--- config.mk ---
export PLATFORM = ihp-sg13g2
export DESIGN_NAME = spatz_boot_sequencer
export DESIGN_NICKNAME = d
export VERILOG_FILES = /design/src/rtl/spatz_boot_sequencer.sv
export SDC_FILE = /design/constraint.sdc
export NUM_CORES = 1
export LEC_CHECK = 0
export BUFFER_PORTS_ARGS = -buffer_cell sg13g2_buf_2
export CAP_MARGIN = 40
export CORE_MARGIN = 20
export CORE_UTILIZATION = 53
export DETAILED_ROUTE_END_ITERATION = 8
export PLACE_DENSITY_LB_ADDON = 0.1
export SLEW_MARGIN = 10
export SYNTH_ARGS = -nofsm -noshare
export SYNTH_HDL_FRONTEND = slang
export SYNTH_SLANG_ARGS = --single-unit
--- constraint.sdc ---
create_clock -name clk_i -period 2 [get_ports clk_i]
set_input_delay 0.1 -clock clk_i [delete_from_list [all_inputs] [get_ports clk_i]]
set_output_delay 0.1 -clock clk_i [all_outputs]
set_load 0.005 [all_outputs]
--- src/rtl/spatz_boot_sequencer.sv ---
// Boots a set of clusters: settle delay, one boot-control write per cluster over reqrsp,
// then a msip wake pulse to every core. Single outstanding request, no REQ timeout.
module spatz_boot_sequencer #(
  parameter int unsigned NumClusters    = 1,
  parameter int unsigned NumCores       = 2,
  parameter int unsigned AddrWidth      = 48,
  parameter int unsigned DataWidth      = 64,
  parameter logic [63:0] PeriBaseAddr   = 64'h0,
  parameter logic [63:0] ClusterStride  = 64'h40_0000,
  parameter logic [63:0] BootCtrlOffset = 64'h0,
  parameter int unsigned BootDelay      = 1000,
  parameter int unsigned WakeCycles     = 1,
  parameter int unsigned TimeoutCycles  = 256,
  localparam int unsigned IdxWidth      = (NumClusters > 1) ? $clog2(NumClusters) : 1
) (
  input  logic                            clk_i,
  input  logic                            rst_ni,
  input  logic                            start_i,
  input  logic [31:0]                     entry_point_i,
  output logic                            q_valid_o,
  input  logic                            q_ready_i,
  output logic [AddrWidth-1:0]            q_addr_o,
  output logic [DataWidth-1:0]            q_data_o,
  output logic                            q_write_o,
  output logic [DataWidth/8-1:0]          q_strb_o,
  input  logic                            p_valid_i,
  output logic                            p_ready_o,
  input  logic                            p_error_i,
  output logic [NumClusters*NumCores-1:0] msip_o,
  output logic                            busy_o,
  output logic                            done_o,
  output logic                            error_o,
  output logic [IdxWidth-1:0]             err_cluster_o
);

  localparam int unsigned MaxA     = (BootDelay > WakeCycles) ? BootDelay : WakeCycles;
  localparam int unsigned MaxCnt   = (MaxA > TimeoutCycles) ? MaxA : TimeoutCycles;
  localparam int unsigned CntWidth = $clog2(MaxCnt + 1);

  localparam logic [CntWidth-1:0]  DelayInit   = CntWidth'(BootDelay);
  localparam logic [CntWidth-1:0]  WakeInit    = CntWidth'(WakeCycles);
  localparam logic [CntWidth-1:0]  TimeoutLast = CntWidth'(TimeoutCycles - 1);
  localparam logic [CntWidth-1:0]  CntOne      = CntWidth'(1);
  localparam logic [IdxWidth-1:0]  LastIdx     = IdxWidth'(NumClusters - 1);
  // Address arithmetic wraps at AddrWidth by truncation.
  localparam logic [AddrWidth-1:0] FirstAddr   = AddrWidth'(PeriBaseAddr + BootCtrlOffset);
  localparam logic [AddrWidth-1:0] Stride      = AddrWidth'(ClusterStride);

  typedef enum logic [2:0] {IDLE, DELAY, REQ, RESP, WAKE, DONE, ERR} state_e;

  state_e               state_q, state_d;
  logic [CntWidth-1:0]  cnt_q, cnt_d;
  logic [IdxWidth-1:0]  idx_q, idx_d;
  logic [IdxWidth-1:0]  err_idx_q, err_idx_d;
  logic [AddrWidth-1:0] addr_q, addr_d;
  logic [31:0]          entry_q, entry_d;

  always_ff @(posedge clk_i or negedge rst_ni) begin
    if (!rst_ni) begin
      state_q   <= IDLE;
      cnt_q     <= '0;
      idx_q     <= '0;
      err_idx_q <= '0;
      addr_q    <= '0;
      entry_q   <= '0;
    end else begin
      state_q   <= state_d;
      cnt_q     <= cnt_d;
      idx_q     <= idx_d;
      err_idx_q <= err_idx_d;
      addr_q    <= addr_d;
      entry_q   <= entry_d;
    end
  end

  always_comb begin
    state_d   = state_q;
    cnt_d     = cnt_q;
    idx_d     = idx_q;
    err_idx_d = err_idx_q;
    addr_d    = addr_q;
    entry_d   = entry_q;
    unique case (state_q)
      IDLE, DONE, ERR: begin
        if (start_i) begin
          entry_d   = entry_point_i;
          err_idx_d = '0;
          idx_d     = '0;
          addr_d    = FirstAddr;
          cnt_d     = DelayInit;
          state_d   = (BootDelay == 0) ? REQ : DELAY;
        end
      end
      DELAY: begin
        // Leave after BootDelay cycles so the first request trails start by BootDelay+1.
        if (cnt_q == CntOne) begin
          cnt_d   = '0;
          state_d = REQ;
        end else begin
          cnt_d = cnt_q - CntOne;
        end
      end
      REQ: begin
        if (q_ready_i) begin
          cnt_d   = '0;
          state_d = RESP;
        end
      end
      RESP: begin
        // A response on the expiry cycle wins over the timeout.
        if (p_valid_i) begin
          if (p_error_i) begin
            err_idx_d = idx_q;
            state_d   = ERR;
          end else if (idx_q == LastIdx) begin
            cnt_d   = WakeInit;
            state_d = WAKE;
          end else begin
            idx_d   = idx_q + 1'b1;
            addr_d  = addr_q + Stride;
            state_d = REQ;
          end
        end else if (cnt_q == TimeoutLast) begin
          err_idx_d = idx_q;
          state_d   = ERR;
        end else begin
          cnt_d = cnt_q + CntOne;
        end
      end
      WAKE: begin
        if (cnt_q == CntOne) begin
          cnt_d   = '0;
          state_d = DONE;
        end else begin
          cnt_d = cnt_q - CntOne;
        end
      end
      default: state_d = IDLE;
    endcase
  end

  assign q_valid_o     = (state_q == REQ);
  assign q_addr_o      = addr_q;
  assign q_data_o      = DataWidth'(entry_q);
  assign q_write_o     = q_valid_o;
  assign q_strb_o      = {(DataWidth/8){q_valid_o}};
  assign p_ready_o     = (state_q == RESP);
  assign msip_o        = {(NumClusters*NumCores){state_q == WAKE}};
  assign busy_o        = (state_q == DELAY) || (state_q == REQ) || (state_q == RESP) ||
                         (state_q == WAKE);
  assign done_o        = (state_q == DONE);
  assign error_o       = (state_q == ERR);
  assign err_cluster_o = err_idx_q;

endmodule

--- ihp-sg13g2_excerpts/config.mk ---
# From ihp-sg13g2/config.mk (excerpt)
# A value set with ?= is a default, which the design's own settings replace.
export DONT_USE_CELLS += \
sg13g2_lgcp_1 \
sg13g2_sighold \
sg13g2_slgcp_1 \
sg13g2_dfrbp_2
export MIN_ROUTING_LAYER    ?= Metal2
export MAX_ROUTING_LAYER    ?= Metal5
--- ihp-sg13g2_excerpts/tech.lef ---
# From ihp-sg13g2/lef/sg13g2_tech.lef (excerpt)
LAYER Metal1
  TYPE ROUTING ;
  DIRECTION HORIZONTAL ;
  PITCH 0.42 ;
  WIDTH 0.16 ;
END Metal1
LAYER Metal2
  TYPE ROUTING ;
  DIRECTION VERTICAL ;
  PITCH 0.48 ;
  WIDTH 0.20 ;
END Metal2
LAYER Metal3
  TYPE ROUTING ;
  DIRECTION HORIZONTAL ;
  PITCH 0.42 ;
  WIDTH 0.20 ;
END Metal3
LAYER Metal4
  TYPE ROUTING ;
  DIRECTION VERTICAL ;
  PITCH 0.48 ;
  WIDTH 0.20 ;
END Metal4
LAYER Metal5
  TYPE ROUTING ;
  DIRECTION HORIZONTAL ;
  PITCH 0.42 ;
  WIDTH 0.20 ;
END Metal5
# From ihp-sg13g2/lef/sg13g2_stdcell.lef (excerpt)
SITE CoreSite
  CLASS CORE ;
  SIZE 0.48 BY 3.78 ;
END CoreSite
--- ihp-sg13g2_excerpts/setRC.tcl ---
# From ihp-sg13g2/setRC.tcl (excerpt)
# Resistance in kohm and capacitance in pF, per um of wire. Final timing uses extracted values instead.
set_layer_rc -layer Metal2 -resistance 2.53519E-03 -capacitance 1.69121E-04
set_layer_rc -layer Metal3 -resistance 1.54329E-03 -capacitance 1.82832E-04
set_layer_rc -layer Metal4 -resistance 6.31424E-04 -capacitance 1.66454E-04
set_layer_rc -layer Metal5 -resistance 6.84051E-04 -capacitance 8.57431E-05
set_wire_rc -signal -resistance 2.07259E-03 -capacitance 1.73072E-04
set_wire_rc -clock -resistance 2.48603E-03 -capacitance 1.44812E-04
--- ihp-sg13g2_excerpts/cells.lib ---
/* Excerpt of the cell library that the flow read, with its values unchanged. It holds, for a
   selection of cell families, the type with the most instances after synthesis of the first run.
   Some cells of the worst setup path after layout of the first run are included. Some of that
   path's arcs have their delay table, with only the index points near the path's slews and loads.
   Where several tables fit an arc's edges, the slowest sets its delay; tables that set no delay on
   this path are left out. Everything else is left out. */
/* ihp-sg13g2/lib/sg13g2_stdcell_typ_1p20V_25C.lib */
library (sg13g2_stdcell_typ_1p20V_25C) {
  delay_model : table_lookup;
  capacitive_load_unit (1,pf);
  leakage_power_unit : "1pW";
  time_unit : "1ns";
  voltage_unit : "1V";
  nom_temperature : 25;
  nom_voltage : 1.2;
  operating_conditions (sg13g2_stdcell_typ_1p20V_25C) {
    process : 1;
    temperature : 25;
    voltage : 1.2;
  }
  lu_table_template (TIMING_DELAY_7x7ds1) {
    variable_1 : input_net_transition;
    variable_2 : total_output_net_capacitance;
  }
  cell (sg13g2_buf_1) {
    area : 7.2576;
    cell_leakage_power : 110.317;
    pin (X) {
      direction : "output";
      function : "A";
      max_capacitance : 0.3;
      timing () {
        related_pin : "A";
        timing_sense : positive_unate;
        timing_type : combinational;
        cell_rise (TIMING_DELAY_7x7ds1) {
          index_1 ("0.0186, 0.0966, 0.174");
          index_2 ("0.0234, 0.039, 0.0648, 0.108");
          values ( \
            "0.115315, 0.158891, 0.230819, 0.350969", \
            "0.149228, 0.192875, 0.26469, 0.385024", \
            "0.170779, 0.214343, 0.286279, 0.406452" \
          );
        }
      }
    }
    pin (A) {
      direction : "input";
      capacitance : 0.00226339;
      rise_capacitance : 0.00229273;
      fall_capacitance : 0.00223405;
    }
  }
  cell (sg13g2_dfrbpq_1) {
    area : 48.9888;
    cell_leakage_power : 510.516;
    pin (Q) {
      direction : "output";
      function : "IQ";
      max_capacitance : 0.3;
      timing () {
        related_pin : "CLK";
        timing_sense : non_unate;
        timing_type : rising_edge;
        cell_rise (TIMING_DELAY_7x7ds1) {
          index_1 ("0.0186, 0.0966");
          index_2 ("0.0234, 0.039, 0.0648");
          values ( \
            "0.221556, 0.264872, 0.336742", \
            "0.259702, 0.303134, 0.374646" \
          );
        }
      }
    }
    pin (CLK) {
      direction : "input";
      capacitance : 0.00276968;
      rise_capacitance : 0.00296935;
      fall_capacitance : 0.00253673;
    }
    pin (D) {
      direction : "input";
      capacitance : 0.00141962;
      rise_capacitance : 0.00140953;
      fall_capacitance : 0.00142972;
    }
    pin (RESET_B) {
      direction : "input";
      capacitance : 0.00508666;
      rise_capacitance : 0.00509659;
      fall_capacitance : 0.00507838;
    }
    ff (IQ,IQN) {
      clear : "RESET_B'";
      clocked_on : "CLK";
      next_state : "D";
    }
  }
  cell (sg13g2_mux2_1) {
    area : 18.144;
    cell_leakage_power : 246.339;
    pin (X) {
      direction : "output";
      function : "(!S*A0)+(S*A1)";
      max_capacitance : 0.3;
      timing () {
        related_pin : "S";
        timing_sense : negative_unate;
        timing_type : combinational;
        when : "(A0 * !A1)";
        cell_fall (TIMING_DELAY_7x7ds1) {
          index_1 ("0.0966, 0.174, 0.3294");
          index_2 ("0.001, 0.0234");
          values ( \
            "0.171992, 0.237997", \
            "0.193266, 0.259153", \
            "0.223782, 0.289763" \
          );
        }
      }
    }
    pin (A0) {
      direction : "input";
      capacitance : 0.00278055;
      rise_capacitance : 0.00282301;
      fall_capacitance : 0.00273808;
    }
    pin (A1) {
      direction : "input";
      capacitance : 0.00288461;
      rise_capacitance : 0.0029269;
      fall_capacitance : 0.00284232;
    }
    pin (S) {
      direction : "input";
      capacitance : 0.00505031;
      rise_capacitance : 0.00509659;
      fall_capacitance : 0.00500403;
    }
  }
  cell (sg13g2_nand2_2) {
    area : 10.8864;
    pin (Y) {
      direction : "output";
      function : "!(A*B)";
      max_capacitance : 0.6;
      timing () {
        related_pin : "B";
        timing_sense : negative_unate;
        timing_type : combinational;
        cell_rise (TIMING_DELAY_7x7ds1) {
          index_1 ("0.0186, 0.0966");
          index_2 ("0.0468, 0.078");
          values ( \
            "0.0903247, 0.133784", \
            "0.133504, 0.17829" \
          );
        }
      }
    }
    pin (A) {
      direction : "input";
      capacitance : 0.00559162;
      rise_capacitance : 0.00568422;
      fall_capacitance : 0.00549903;
    }
    pin (B) {
      direction : "input";
      capacitance : 0.00571313;
      rise_capacitance : 0.00595231;
      fall_capacitance : 0.00547395;
    }
  }
  cell (sg13g2_xnor2_1) {
    area : 14.5152;
    pin (Y) {
      direction : "output";
      function : "!(A^B)";
      max_capacitance : 0.3;
      timing () {
        related_pin : "A";
        timing_sense : non_unate;
        timing_type : combinational;
        cell_fall (TIMING_DELAY_7x7ds1) {
          index_1 ("0.0186, 0.0966");
          index_2 ("0.001, 0.0234");
          values ( \
            "0.0484446, 0.143705", \
            "0.0771565, 0.180533" \
          );
        }
      }
    }
    pin (A) {
      direction : "input";
      capacitance : 0.00562179;
      rise_capacitance : 0.00565498;
      fall_capacitance : 0.0055886;
    }
    pin (B) {
      direction : "input";
      capacitance : 0.00508831;
      rise_capacitance : 0.00510961;
      fall_capacitance : 0.00506701;
    }
  }
}
; ---- Use of the excerpt's cells after synthesis of the first run
[synth_cells_by_type]
columns = cell, n, area_um2
row1 = dfrbpq_1, 71, 3478.2
row2 = buf_1, 68, 493.5
row3 = mux2_1, 33, 598.8
row4 = nand2_2, 4, 43.5
row5 = xnor2_1, 3, 43.5
row6 = types not in the excerpt (31), 189, 1879.5
row7 = all cells, 368, 6537.1

; ---- Cell delays on the worst setup path of the routed design of the first run
; Loads are pin plus wire capacitance. Wire resistance can move a delay away from a plain table lookup.
[layout_path_start]
kind = reg2reg
launch_clk_at_ns = 0.3285
[layout_path_arcs]
columns = cell, pins, edges, wire_delay_in_ns, input_transition_ns, fanout, load_pF, cell_delay_ns
row1 = dfrbpq_1, CLK -> Q, rise -> rise, 0.0000, 0.0317, 7, 0.0287, 0.2426
row2 = buf_2, A -> X, rise -> rise, 0.0004, 0.1222, 7, 0.0281, 0.1438
row3 = xnor2_1, A -> Y, rise -> fall, 0.0003, 0.0688, 2, 0.0082, 0.0994
row4 = mux2_2, A1 -> X, fall -> fall, 0.0001, 0.0688, 7, 0.0333, 0.2006
row5 = nand2_2, B -> Y, fall -> rise, 0.0002, 0.0846, 8, 0.0520, 0.1338
row6 = buf_4, A -> X, rise -> rise, 0.0005, 0.1208, 8, 0.0389, 0.1533
row7 = buf_1, A -> X, rise -> rise, 0.0005, 0.0566, 8, 0.0563, 0.2232
row8 = mux2_1, S -> X, rise -> fall, 0.0006, 0.2333, 1, 0.0065, 0.2210
[layout_capture]
t_arrival_ns = 1.7488
required_time_ns = 2.2092
slack_ns = 0.4604

==> impl_results.md, run 1 <==
- Outcome: finished, violations left
- Failing checks: max-fanout violations
- Final period utilization: 0.770
- First-pass DRT Iterations: 4
- Top-area cell type share of the netlist area: 0.532
- Vias: approximately 2.9k
- Max stage delay on crit path: 240 ps
- Maximum operating frequency: 650 MHz
- Share of power burned in registers: 0.499
- Area contributors post-synth: dfrbpq_1 (53%), mux2_1 (9.2%), buf_1 (7.5%), and2_1 (3.9%), o21ai_1 (3.2%)
- Gr usage total: 0.0898
- RePlAce Congestion: 0.546
- Crit. End Element: flop
- # setup viols final: 0
- Max-cap violation count: 0
- Synth Cell Area: 0.00654 sq mm
- Pin count of the biggest net entering global routing: 17
- FF/Latch Area: 0.00348 sq mm
- Share of cells above drive strength 1: 0.270
- Synth warn: 1
- CP Cell Sequence: buf_2 -> xnor2_1 -> mux2_2 -> nand2_2 -> buf_4 -> buf_1 -> mux2_1
- Metal2 GRT Util: 0.233
- Hold WC Path Type: in -> async
- Global route hottest layer: Metal2
- R2R depth: 7
- Clk_skew: 2.71 ps
- CP max FO: 8
- Setup crit start: state_q[0]
- Fin Setup TNS: 0 ps
- CTS tree: done
- Sw Pwr: ~1500 uW
- IO buf count: 111
- WP data required: 2210 ps
- Commonest non-fill, non-tap cell in the layout: buf_2
- Drc violations: 0
- Slew HR: 0.882
- P&R area growth vs syn: 29.0%
- Crit path max-delay family: buffers and inverters
- Max Buffers Root-to-Sink: 2
- IO Count: 167
- Slowest-stage cell, CP: dfrbpq_1
- Post-synthesis register bit count: 71
- Row cnt: 28
- Worst Hold Slack: 38.4 ps
- Antenna Nets Post-Route: 0
- Maximum vdd drop: 13600 uV
- Final-report hold violation count: 0
- WP buf/inv: 3
- Final Max Slew Viols: 0
- Die height: 151 um
- RSZ-0062 raised after global routing: false
- Clock transition at path regs: 30 ps
- Vias in the first global route: 2941
- Launching point of the worst reg2reg path: state_q[0]
- Initial Utilization: 0.557
- Startpoint Class: flop
- # fillers: 505
- Worst Tran Pin Value: 295 ps
- Core Region: approximately 0.012 sq mm
- Clk pwr share: 0.179
- DR WL/cell: 28.1 um
- Starting DRT DRC Count: 151
- Die ar.: 0.0228 sq mm
- Die Wd: 151 um
- Placed insts: approximately 500
- GR Util Metal3: 0.134
- Clk sinks: 71
- Sequential area share after synthesis: 0.532
- Metal4 GRT Util: 0.00348
- Cells after Synth: 368
- DRT Wirelength: 15300 um
- Initial antenna violation count: 0
- Leak: 0.277 uW
- Worst Path Arrival: approximately 1800 ps
- Tap cell count: 0
- Vias/cell: ~5.3
- DP HPWL: 11300 um
- Max-fanout violation count: 1
- Most frequent cells in the layout: buf_2 (114), dfrbpq_1 (71), tielo (55)
- Syn avg cell area: 17.8 sq um
- Worst-skew pair later-pin latency: roughly 330 ps
- Clock root cell: buf_4
- Fin crit period: 1540 ps
- N_diodes: 0
- Gr ovfl total: 0
- Net count, final: 575
- # H-tree levels: 4
- Switch share: 0.271
- Pwr/cell area: 663 mW/mm^2
- Multi-input gate area: ~0.0023 sq mm
- Non-filler cells, final: 544
- Leading area contributor after synthesis: dfrbpq_1
- Library cells used by synthesis: 36
- Crit Path Class: reg -> reg
- Logic pwr share: 0.322
- First-pass GRT wire length: 21900 um
- Critical path depth: 7
- Total CTS buffers: 17
- Internal power: 4080 uW
[stage by stage]
| step | utilization | power, uW | setup WS, ps | instance area [sq um] |
|---|---|---|---|---|
| 6_report | 0.719 | 5590 | 460 | 8430 |
| 4_1_cts | 0.719 | 5570 | 473 | 8430 |
| 5_1_grt | 0.719 | 5860 | 333 | 8430 |
| 3_3_place_gp | 0.637 | 4480 | 546 | 7470 |
| 2_1_floorplan | - | 4020 | 908 | 6930 |
| 3_5_place_dp | 0.637 | 4520 | 482 | 7470 |
[logic make-up (layout without fill, tap and decap cells)]
group | count (synthesis) | in the layout | synth area share
XOR/XNOR | 3 | 3 | 0.00666
multiplexers | 34 | 34 | 0.0946
flip-flops | 71 | 71 | 0.532
AND/OR/NAND/NOR | 115 | 115 | 0.161
other | 1 | 55 | 0.00111
AO/OA/AOI/OAI | 52 | 52 | 0.0830
buffers and inverters | 92 | 214 | 0.122
[Yosys cell counts]
cell type	count
and3_1	3
nand2_1	18
xnor2_1	3
buf_8	5
inv_1	9
buf_4	2
nand2_2	4
mux2_1	33
nor3_2	1
dfrbpq_1	71
buf_1	68
nor2_2	1
a21oi_1	10
and2_2	1
a21oi_2	2
a21o_1	6
nand3_1	11
nor3_1	6
and2_1	28
or3_1	1
nand2b_1	7
nand4_1	3
nor2b_1	4
a221oi_1	5
a22oi_1	6
nand2b_2	1
nor2_1	20
buf_2	6
nor4_2	2
inv_2	1
o21ai_1	23
buf_16	1
mux2_2	1
tielo	1
or2_1	2
nand3b_1	2
[power groups by stage]
stage                     Combinational [uW]  Clock (uW)  Sequential (uW)
after floorplan                         1280           0             2750
after global placement                  1690           0             2780
after detailed placement                1730           0             2800
after CTS                               1780        1010             2780
after global routing                    1970        1070             2820
final                                   1800        1000             2790
[registers in the layout, summed over array words and instances (netlist names)]
name,cells
entry_q,32
q_addr_o,26
cnt_q,10
state_q,3
[layer usage]
layer | routed length, um | share of wire
Metal4 | 240 | 0.016
Metal3 | 6510 | 0.43
Metal5 | 0 | 0
Metal2 | 8520 | 0.56
[final timing paths]
check / slack (ps) / to
max reg2reg: 460 / entry_q[19]
min in group clk_i: 60 / state_q[1]
max: 460 / entry_q[19]
max in group asynchronous: 1350 / q_addr_o[28]
min: 40 / cnt_q[4]
min reg2reg: 270 / q_addr_o[35]
[cell type report]
| class | count | share of cell area |
|---|---|---|
| Clock inverter | 9 | 0.00581 |
| Multi-Input combinational cell | 204 | 0.267 |
| Inverter | 10 | 0.00667 |
| Sequential cell | 71 | 0.412 |
| Clock buffer | 17 | 0.0465 |
| Tie cell | 55 | 0.0473 |
| Timing Repair Buffer | 178 | 0.214 |
[what timing repair did]
action	4_1_cts	5_1_grt
setup buffers	0	0
setup endpoints to repair	0	0
gates resized for setup	0	0
hold endpoints to repair	32	0
hold buffers	32	0
Note: power is estimated with default switching activity, not from simulation.
==> run 2: changes to the inputs <==
CORE_UTILIZATION = 49   (was 53)
clock period = 1.6 ns   (was 2 ns; I/O delays follow)
==> run 2 against run 1 <==
The flow still finishes with violations (max-fanout violations). Hold slack got worse by 7.6 ps. Die area increased by 6.0%. Routed wire length shrank 4.2%. Non-clock buffer count grew 5. Global-route usage down 0.66 points. Sequential power rose by 24%. Power rose by 25%. Clock skew rose by 4.3 ps. Critical path type unchanged. Highest routed layer unchanged.
==> impl_results.md, run 2 (synthesis gave the netlist of run 1 again) <==
- Clock root cell: buf_4 (unchanged)
- DR WL/cell: 26.6 um (was 28.1 um)
- Pre-CTS setup slack: 189 ps (was 482 ps)
- Fin Setup TNS: 0 ps (unchanged)
- Die Wd: 156 um (was 151 um)
- Max-cap violation count: 0 (unchanged)
- Vias/cell: 5.22 (was 5.32)
- WP buf/inv: 2 (was 3)
- Maximum operating frequency: 710 MHz (was 650 MHz)
- Starting DRT DRC Count: 103 (was 151)
- Worst-skew pair later-pin latency: 330 ps (about the same)
- R2R depth: 8 (was 7)
- Most frequent cells in the layout: buf_2 (115), dfrbpq_1 (71), tielo (55) (was buf_2 (114), dfrbpq_1 (71), tielo (55))
- Fin crit period: 1410 ps (was 1540 ps)
- # setup viols final: 0 (unchanged)
- Max stage delay on crit path: 230 ps (was 240 ps)
- # H-tree levels: 4 (unchanged)
- Tap cell count: 0 (unchanged)
- Launching point of the worst reg2reg path: state_q[2] (was state_q[0])
- Clk sinks: 71 (unchanged)
- Row cnt: 29 (was 28)
- Startpoint Class: flop (unchanged)
- Total CTS buffers: 17 (unchanged)
- DRT Wirelength: 14600 um (was 15300 um)
- Gr usage total: 0.0832 (was 0.0898)
- Setup bufs post-CTS: 0 (unchanged)
- Maximum vdd drop: 11300 uV (was 13600 uV)
- Final Max Slew Viols: 0 (unchanged)
- Hold WC Path Type: in -> reg (was in -> async)
- Slew HR: 0.881 (was 0.882)
- Net count, final: 580 (was 575)
- Worst Path Arrival: 1610 ps (was 1750 ps)
- Vias: 2867 (was 2892)
- Clk_skew: 6.99 ps (was 2.71 ps)
- N_diodes: 0 (unchanged)
- Antenna Nets Post-Route: 0 (unchanged)
- Die height: 156 um (was 151 um)
- Pwr/cell area: 824 mW/mm^2 (was 663 mW/mm^2)
- CTS tree: done (unchanged)
- R2r setup slk: 190 ps (was 460 ps)
- WP data required: 1800 ps (was 2210 ps)
- RePlAce Congestion: 0.565 (was 0.546)
- Die ar.: 0.0242 sq mm (was 0.0228 sq mm)
- Worst Tran Pin Value: 300 ps (was 295 ps)
- Slowest-stage cell, CP: dfrbpq_1 (unchanged)
- Drc violations: 0 (unchanged)
- Initial antenna violation count: 0 (unchanged)
- Crit. End Element: flop (unchanged)
- Failing checks: max-fanout violations (unchanged)
- P&R area growth vs syn: 29.7% (was 29.0%)
- Min-Delay Path Depth: 4
- Core Region: 0.0126 sq mm (was 0.0117 sq mm)
- Initial Utilization: 0.518 (was 0.557)
- Crit Reg-Reg Endpoint: cnt_q[2] (was entry_q[19])
- IO Count: 167 (unchanged)
- DP HPWL: 11200 um (was 11300 um)
- Outcome: finished, violations left (unchanged)
- Clock transition at path regs: 40 ps (was 30 ps)
- Final period utilization: 0.881 (was 0.770)
- Crit Path Class: reg -> reg (unchanged)
- Max Buffers Root-to-Sink: 2 (unchanged)
- First-pass DRT Iterations: 4 (unchanged)
- First-pass GRT wire length: 22100 um (was 21900 um)
- Share of cells above drive strength 1: 0.270 (about the same)
- Vias in the first global route: 3111 (was 2941)
- Largest Register: entry_q (unchanged)
- CP max FO: 8 (unchanged)
- Largest register FFs: 32 (unchanged)
- Setup ws final: 191 ps (was 460 ps)
- IO buf count: 111 (unchanged)
- CP Cell Sequence: buf_1 -> nand3b_1 -> a21o_1 -> nand3_1 -> nand2_2 -> buf_2 -> a221oi_1 -> o21ai_1 (was buf_2 -> xnor2_1 -> mux2_2 -> nand2_2 -> buf_4 -> buf_1 -> mux2_1)
- Final-report hold violation count: 0 (unchanged)
- Gr ovfl total: 0 (unchanged)
- Crit path max-delay family: simple AND/OR/NAND/NOR gates (was buffers and inverters)
- Pin count of the biggest net entering global routing: 17 (unchanged)
- Hold endpoint: state_q[1]
- Commonest non-fill, non-tap cell in the layout: buf_2 (unchanged)
- Leak: 0.327 uW (was 0.277 uW)
- Max-fanout violation count: 1 (unchanged)
- RSZ-0062 raised after global routing: false (unchanged)
- HP Start: p_error_i
## run 2: cell count changes in the layout (fill, tap and decap cells not counted)
cell | previous run | this run
dlygate4sd3_1 | 32 | 33
buf_2 | 114 | 115
buf_1 | 30 | 33
## run 2: power by group
group	internal [uW]	switching (uW)	total [uW]
sequential	3200	267	3470
combinational	1140	1110	2250
clock	769	496	1270
total	5110	1870	6980
## run 2: worst max path at each step
stage | startpoint | end | slack (ps) | cells after the start
3_3_place_gp | state_q[2] | cnt_q[2] | 200 | 8
4_1_cts | state_q[2] | cnt_q[2] | 180 | 8
3_5_place_dp | state_q[1] | cnt_q[5] | 190 | 8
5_1_grt | state_q[2] | cnt_q[2] | 40 | 8
6_report | state_q[2] | cnt_q[2] | 190 | 8
2_1_floorplan | state_q[0] | cnt_q[1] | 510 | 8
## run 2: worst register-to-register path, stage by stage, from the launching register on
cell	delay [ps]
dfrbpq_1	230
buf_1	180
nand3b_1	110
a21o_1	120
nand3_1	190
nand2_2	130
buf_2	150
a221oi_1	60
o21ai_1	100
## run 2: layout make-up
cell class,count,area [sq um]
Fill cell,577,4150
Sequential cell,71,3480
Multi-Input combinational cell,204,2260
Timing Repair Buffer,183,1850
Tie cell,55,399
Clock buffer,17,392
Inverter,10,56.2
Clock inverter,9,49.0
## run 2: stage by stage
stage          cells  utilization  area (sq um)  total power [uW]  hold slack (ps)
3_3_place_gp     490        0.594          7500              5640              266
2_1_floorplan    422            -          6930              5030              177
4_1_cts          549        0.672          8480              7000             18.8
6_report         549        0.672          8480              6980             30.8
5_1_grt          549        0.672          8480              7380             20.7
3_5_place_dp     490        0.594          7500              5670              264
## run 2: metal layers
metal,track usage,wire (um),vias to the layer above
Metal1,-,-,1531
Metal2,0.208,7810,1307
Metal3,0.134,6690,29
Metal4,0,125,0
Metal5,0,0,-
## run 2: timing repair
action,CTS,global route
hold endpoints to repair,35,0
hold buffers,33,0
gates resized for setup,0,0
==> run 3: changes to the inputs <==
ABC_AREA = 1   (was unset)
MAX_ROUTING_LAYER = Metal4   (was unset)
REMOVE_ABC_BUFFERS = 1   (was unset)
==> run 3 against run 2 <==
The flow still finishes with violations (max-fanout violations). Count of clock-buffer cells in the layout did not move. Hold slack improved by 29 ps. Sequential power barely moved. Routed wire length is 5.1% lower. Highest routed layer unchanged. Critical endpoint is now entry_q[27].
==> impl_results.md, run 3 <==
- Outcome: finished, violations left (unchanged)
- Failing checks: max-fanout violations (unchanged)
- Core Region: 0.0118 sq mm (was 0.0126 sq mm)
- DP HPWL: 10800 um (was 11200 um)
- Die ar.: 0.0231 sq mm (was 0.0242 sq mm)
- Mux share of post-synthesis cell area: 0.0945 (was 0.0946)
- Drc violations: 0 (unchanged)
- IO buf count: 111 (unchanged)
- Crit Path Class: reg -> reg (unchanged)
- Share of cells above drive strength 1: 0.261 (was 0.270)
- Vias: 2766 (was 2867)
- Post-CTS Hold Buffers: 33 (unchanged)
- WP buf/inv: 4 (was 2)
- Cells after Synth: 364 (was 368)
- CTS tree: done (unchanged)
- Gr ovfl total: 0 (unchanged)
- Row cnt: 28 (was 29)
- Clock root cell: buf_4 (unchanged)
- Setup bufs post-CTS: 0 (unchanged)
- Max-fanout violation count: 1 (unchanged)
- Pin count of the biggest net entering global routing: 17 (unchanged)
- Most frequent cells in the layout: buf_2 (114), dfrbpq_1 (71), tielo (55) (was buf_2 (115), dfrbpq_1 (71), tielo (55))
- Total CTS buffers: 17 (unchanged)
- Max-cap violation count: 0 (unchanged)
- WP data required: 1800 ps (about the same)
- Worst Tran Pin Value: 238 ps (was 300 ps)
- Vias in the first global route: 3018 (was 3111)
- Crit path max-delay family: buffers and inverters (was simple AND/OR/NAND/NOR gates)
- # fillers: 505 (was 577)
- DRT Wirelength: 13900 um (was 14600 um)
- Gr usage total: 0.115 (was 0.0832)
- Leading area contributor after synthesis: dfrbpq_1 (unchanged)
- Maximum operating frequency: 690 MHz (was 710 MHz)
- # H-tree levels: 4 (unchanged)
- Largest register FFs: 32 (unchanged)
- RSZ-0062 raised after global routing: false (unchanged)
- Multi-input gate area: 0.00195 sq mm (was 0.00226 sq mm)
- Non-filler cells, final: 544 (was 549)
- Initial antenna violation count: 0 (unchanged)
- Synth Cell Area: 0.00615 sq mm (was 0.00654 sq mm)
- Vias/cell: 5.08 (was 5.22)
- Synth warn: 1 (unchanged)
- Slowest-stage cell, CP: dfrbpq_1 (unchanged)
- IO Count: 167 (unchanged)
- CP most frequent cell: nand3_1
- Maximum vdd drop: 10300 uV (was 11300 uV)
- Final period utilization: 0.906 (was 0.881)
- Count leader, synth: dfrbpq_1 (unchanged)
- DR WL/cell: 25.5 um (was 26.6 um)
- Library cells used by synthesis: 25 (was 36)
- Cell Area, Placed: 0.00723 sq mm (was 0.00750 sq mm)
- Post-synthesis register bit count: 71 (unchanged)
- Die Wd: 152 um (was 156 um)
- Pwr/cell area: 837 mW/mm^2 (was 824 mW/mm^2)
- Tap cell count: 0 (unchanged)
- Resize count post-CTS: 0 (unchanged)
- Final-report hold violation count: 0 (unchanged)
- Slew HR: 0.905 (was 0.881)
- Crit. End Element: flop (unchanged)
- Largest family of logic cells by synthesized area: simple AND/OR/NAND/NOR gates (unchanged)
- Leak: 0.294 uW (was 0.327 uW)
- Design area: 0.00821 sq mm (was 0.00848 sq mm)
- Compound-Gate Fraction of Synth Area: 0.0372 (was 0.0830)
- Simple-gate share of the synthesized area: 0.183 (was 0.161)
- Worst-skew pair later-pin latency: 330 ps (about the same)
- Placed insts: 485 (was 490)
- Area contributors post-synth: dfrbpq_1 (57%), mux2_1 (9.4%), buf_1 (7.8%), nand2_1 (5.9%), nor2b_1 (4.0%) (was dfrbpq_1 (53%), mux2_1 (9.2%), buf_1 (7.5%), and2_1 (3.9%), o21ai_1 (3.2%))
- Top-area cell type share of the netlist area: 0.566 (was 0.532)
- First-pass GRT wire length: 21300 um (was 22100 um)
- Max Buffers Root-to-Sink: 2 (unchanged)
- Worst Path Arrival: 1650 ps (was 1610 ps)
- Clk sinks: 71 (unchanged)
- RePlAce Congestion: 0.726 (was 0.565)
- Die height: 152 um (was 156 um)
- First-pass DRT Iterations: 4 (unchanged)
- Max stage delay on crit path: 210 ps (was 230 ps)
- # setup viols final: 0 (unchanged)
- Syn avg cell area: 16.9 sq um (was 17.8 sq um)
- Fin crit period: 1450 ps (was 1410 ps)
- Commonest non-fill, non-tap cell in the layout: buf_2 (unchanged)
- Final Max Slew Viols: 0 (unchanged)
- Most used DFF post-synth: dfrbpq_1 (unchanged)
- Net count, final: 575 (was 580)
- CP Cell Sequence: inv_2 -> nand3_1 -> nand3_1 -> inv_1 -> nor2_2 -> buf_8 -> buf_2 -> mux2_1 (was buf_1 -> nand3b_1 -> a21o_1 -> nand3_1 -> nand2_2 -> buf_2 -> a221oi_1 -> o21ai_1)
- FF/Latch Area: 0.00348 sq mm (unchanged)
- Hold WC Path Type: in -> reg (unchanged)
- Clock transition at path regs: 30 ps (was 40 ps)
- Area share of xor/xnor cells in the synthesized design: 0.00236 (was 0.00666)
- Initial Utilization: 0.521 (was 0.518)
- Sequential area share after synthesis: 0.566 (was 0.532)
- Starting DRT DRC Count: 153 (was 103)
- Startpoint Class: flop (unchanged)
- Largest Register: entry_q (unchanged)
- P&R area growth vs syn: 33.5% (was 29.7%)
- Synth cell count leaders: dfrbpq_1 (71), buf_1 (66), nand2_1 (50) (was dfrbpq_1 (71), buf_1 (68), mux2_1 (33))
- Antenna Nets Post-Route: 0 (unchanged)
- Clk_skew: 4.67 ps (was 6.99 ps)
- CP max FO: 8 (unchanged)
- N_diodes: 0 (unchanged)
run 3: cell types whose count changed after synthesis, moves of 5 or more:
cell      delta
nor2b_1     +23
nand3_1      +8
inv_1       +15
and2_1      -28
o21ai_1      -8
nand2_1     +32
a22oi_1      -5
a221oi_1     -5
a21o_1       -6
run 3: where the power goes:
group          switching (uW)  internal (uW)
clock                     472            769
sequential                237           3210
combinational            1120           1060
total                    1830           5040
run 3: path summary, 6_finish.rpt:
kind                              start           end  slack [ps]  depth (start not counted)
max                          state_q[1]   entry_q[27]         150                          8
min                           p_error_i    state_q[1]          60                          5
max reg2reg                  state_q[1]   entry_q[27]         150                          8
min reg2reg                q_addr_o[39]  q_addr_o[39]         270                          1
max in group asynchronous        rst_ni      cnt_q[2]         740                          4
min in group asynchronous        rst_ni   entry_q[16]         350                          2
run 3: cells by family after synthesis:
logic type,Yosys count
AO/OA/AOI/OAI,25
XOR/XNOR,1
buffers and inverters,100
flip-flops,71
multiplexers,32
other,1
AND/OR/NAND/NOR,134
run 3: tightest hold or removal path: stages:
cell     delay [ps]
buf_2            60
o21ai_1          60
nand2_1          40
nor2_1           40
a21oi_1          40
run 3: layout make-up:
type	instances	area share
tie	55	0.0486
clock inverter	9	0.00597
timing repair buffer	173	0.218
clock buffer	17	0.0478
sequential	71	0.424
multi-input combinational	192	0.238
inverter	27	0.0186
run 3: routing by layer:
layer / track usage / vias up / wire (um)
Metal4: 0 / 0 / 151
Metal5: - / - / 0
Metal1: - / 1466 / -
Metal3: 0.129 / 29 / 6020
Metal2: 0.214 / 1271 / 7710
run 3: metrics by stage:
stage | setup slack [ps] | power, uW | utilization | setup TNS (ps) | hold slack [ps]
2_1_floorplan | -106 | 4670 | - | -3380 | 177
3_5_place_dp | 168 | 5580 | 0.613 | 0 | 265
3_3_place_gp | 248 | 5540 | 0.613 | 0 | 264
6_report | 151 | 6870 | 0.696 | 0 | 60.2
4_1_cts | 163 | 6900 | 0.696 | 0 | 44.1
5_1_grt | 9.28 | 7270 | 0.696 | 0 | 70.5
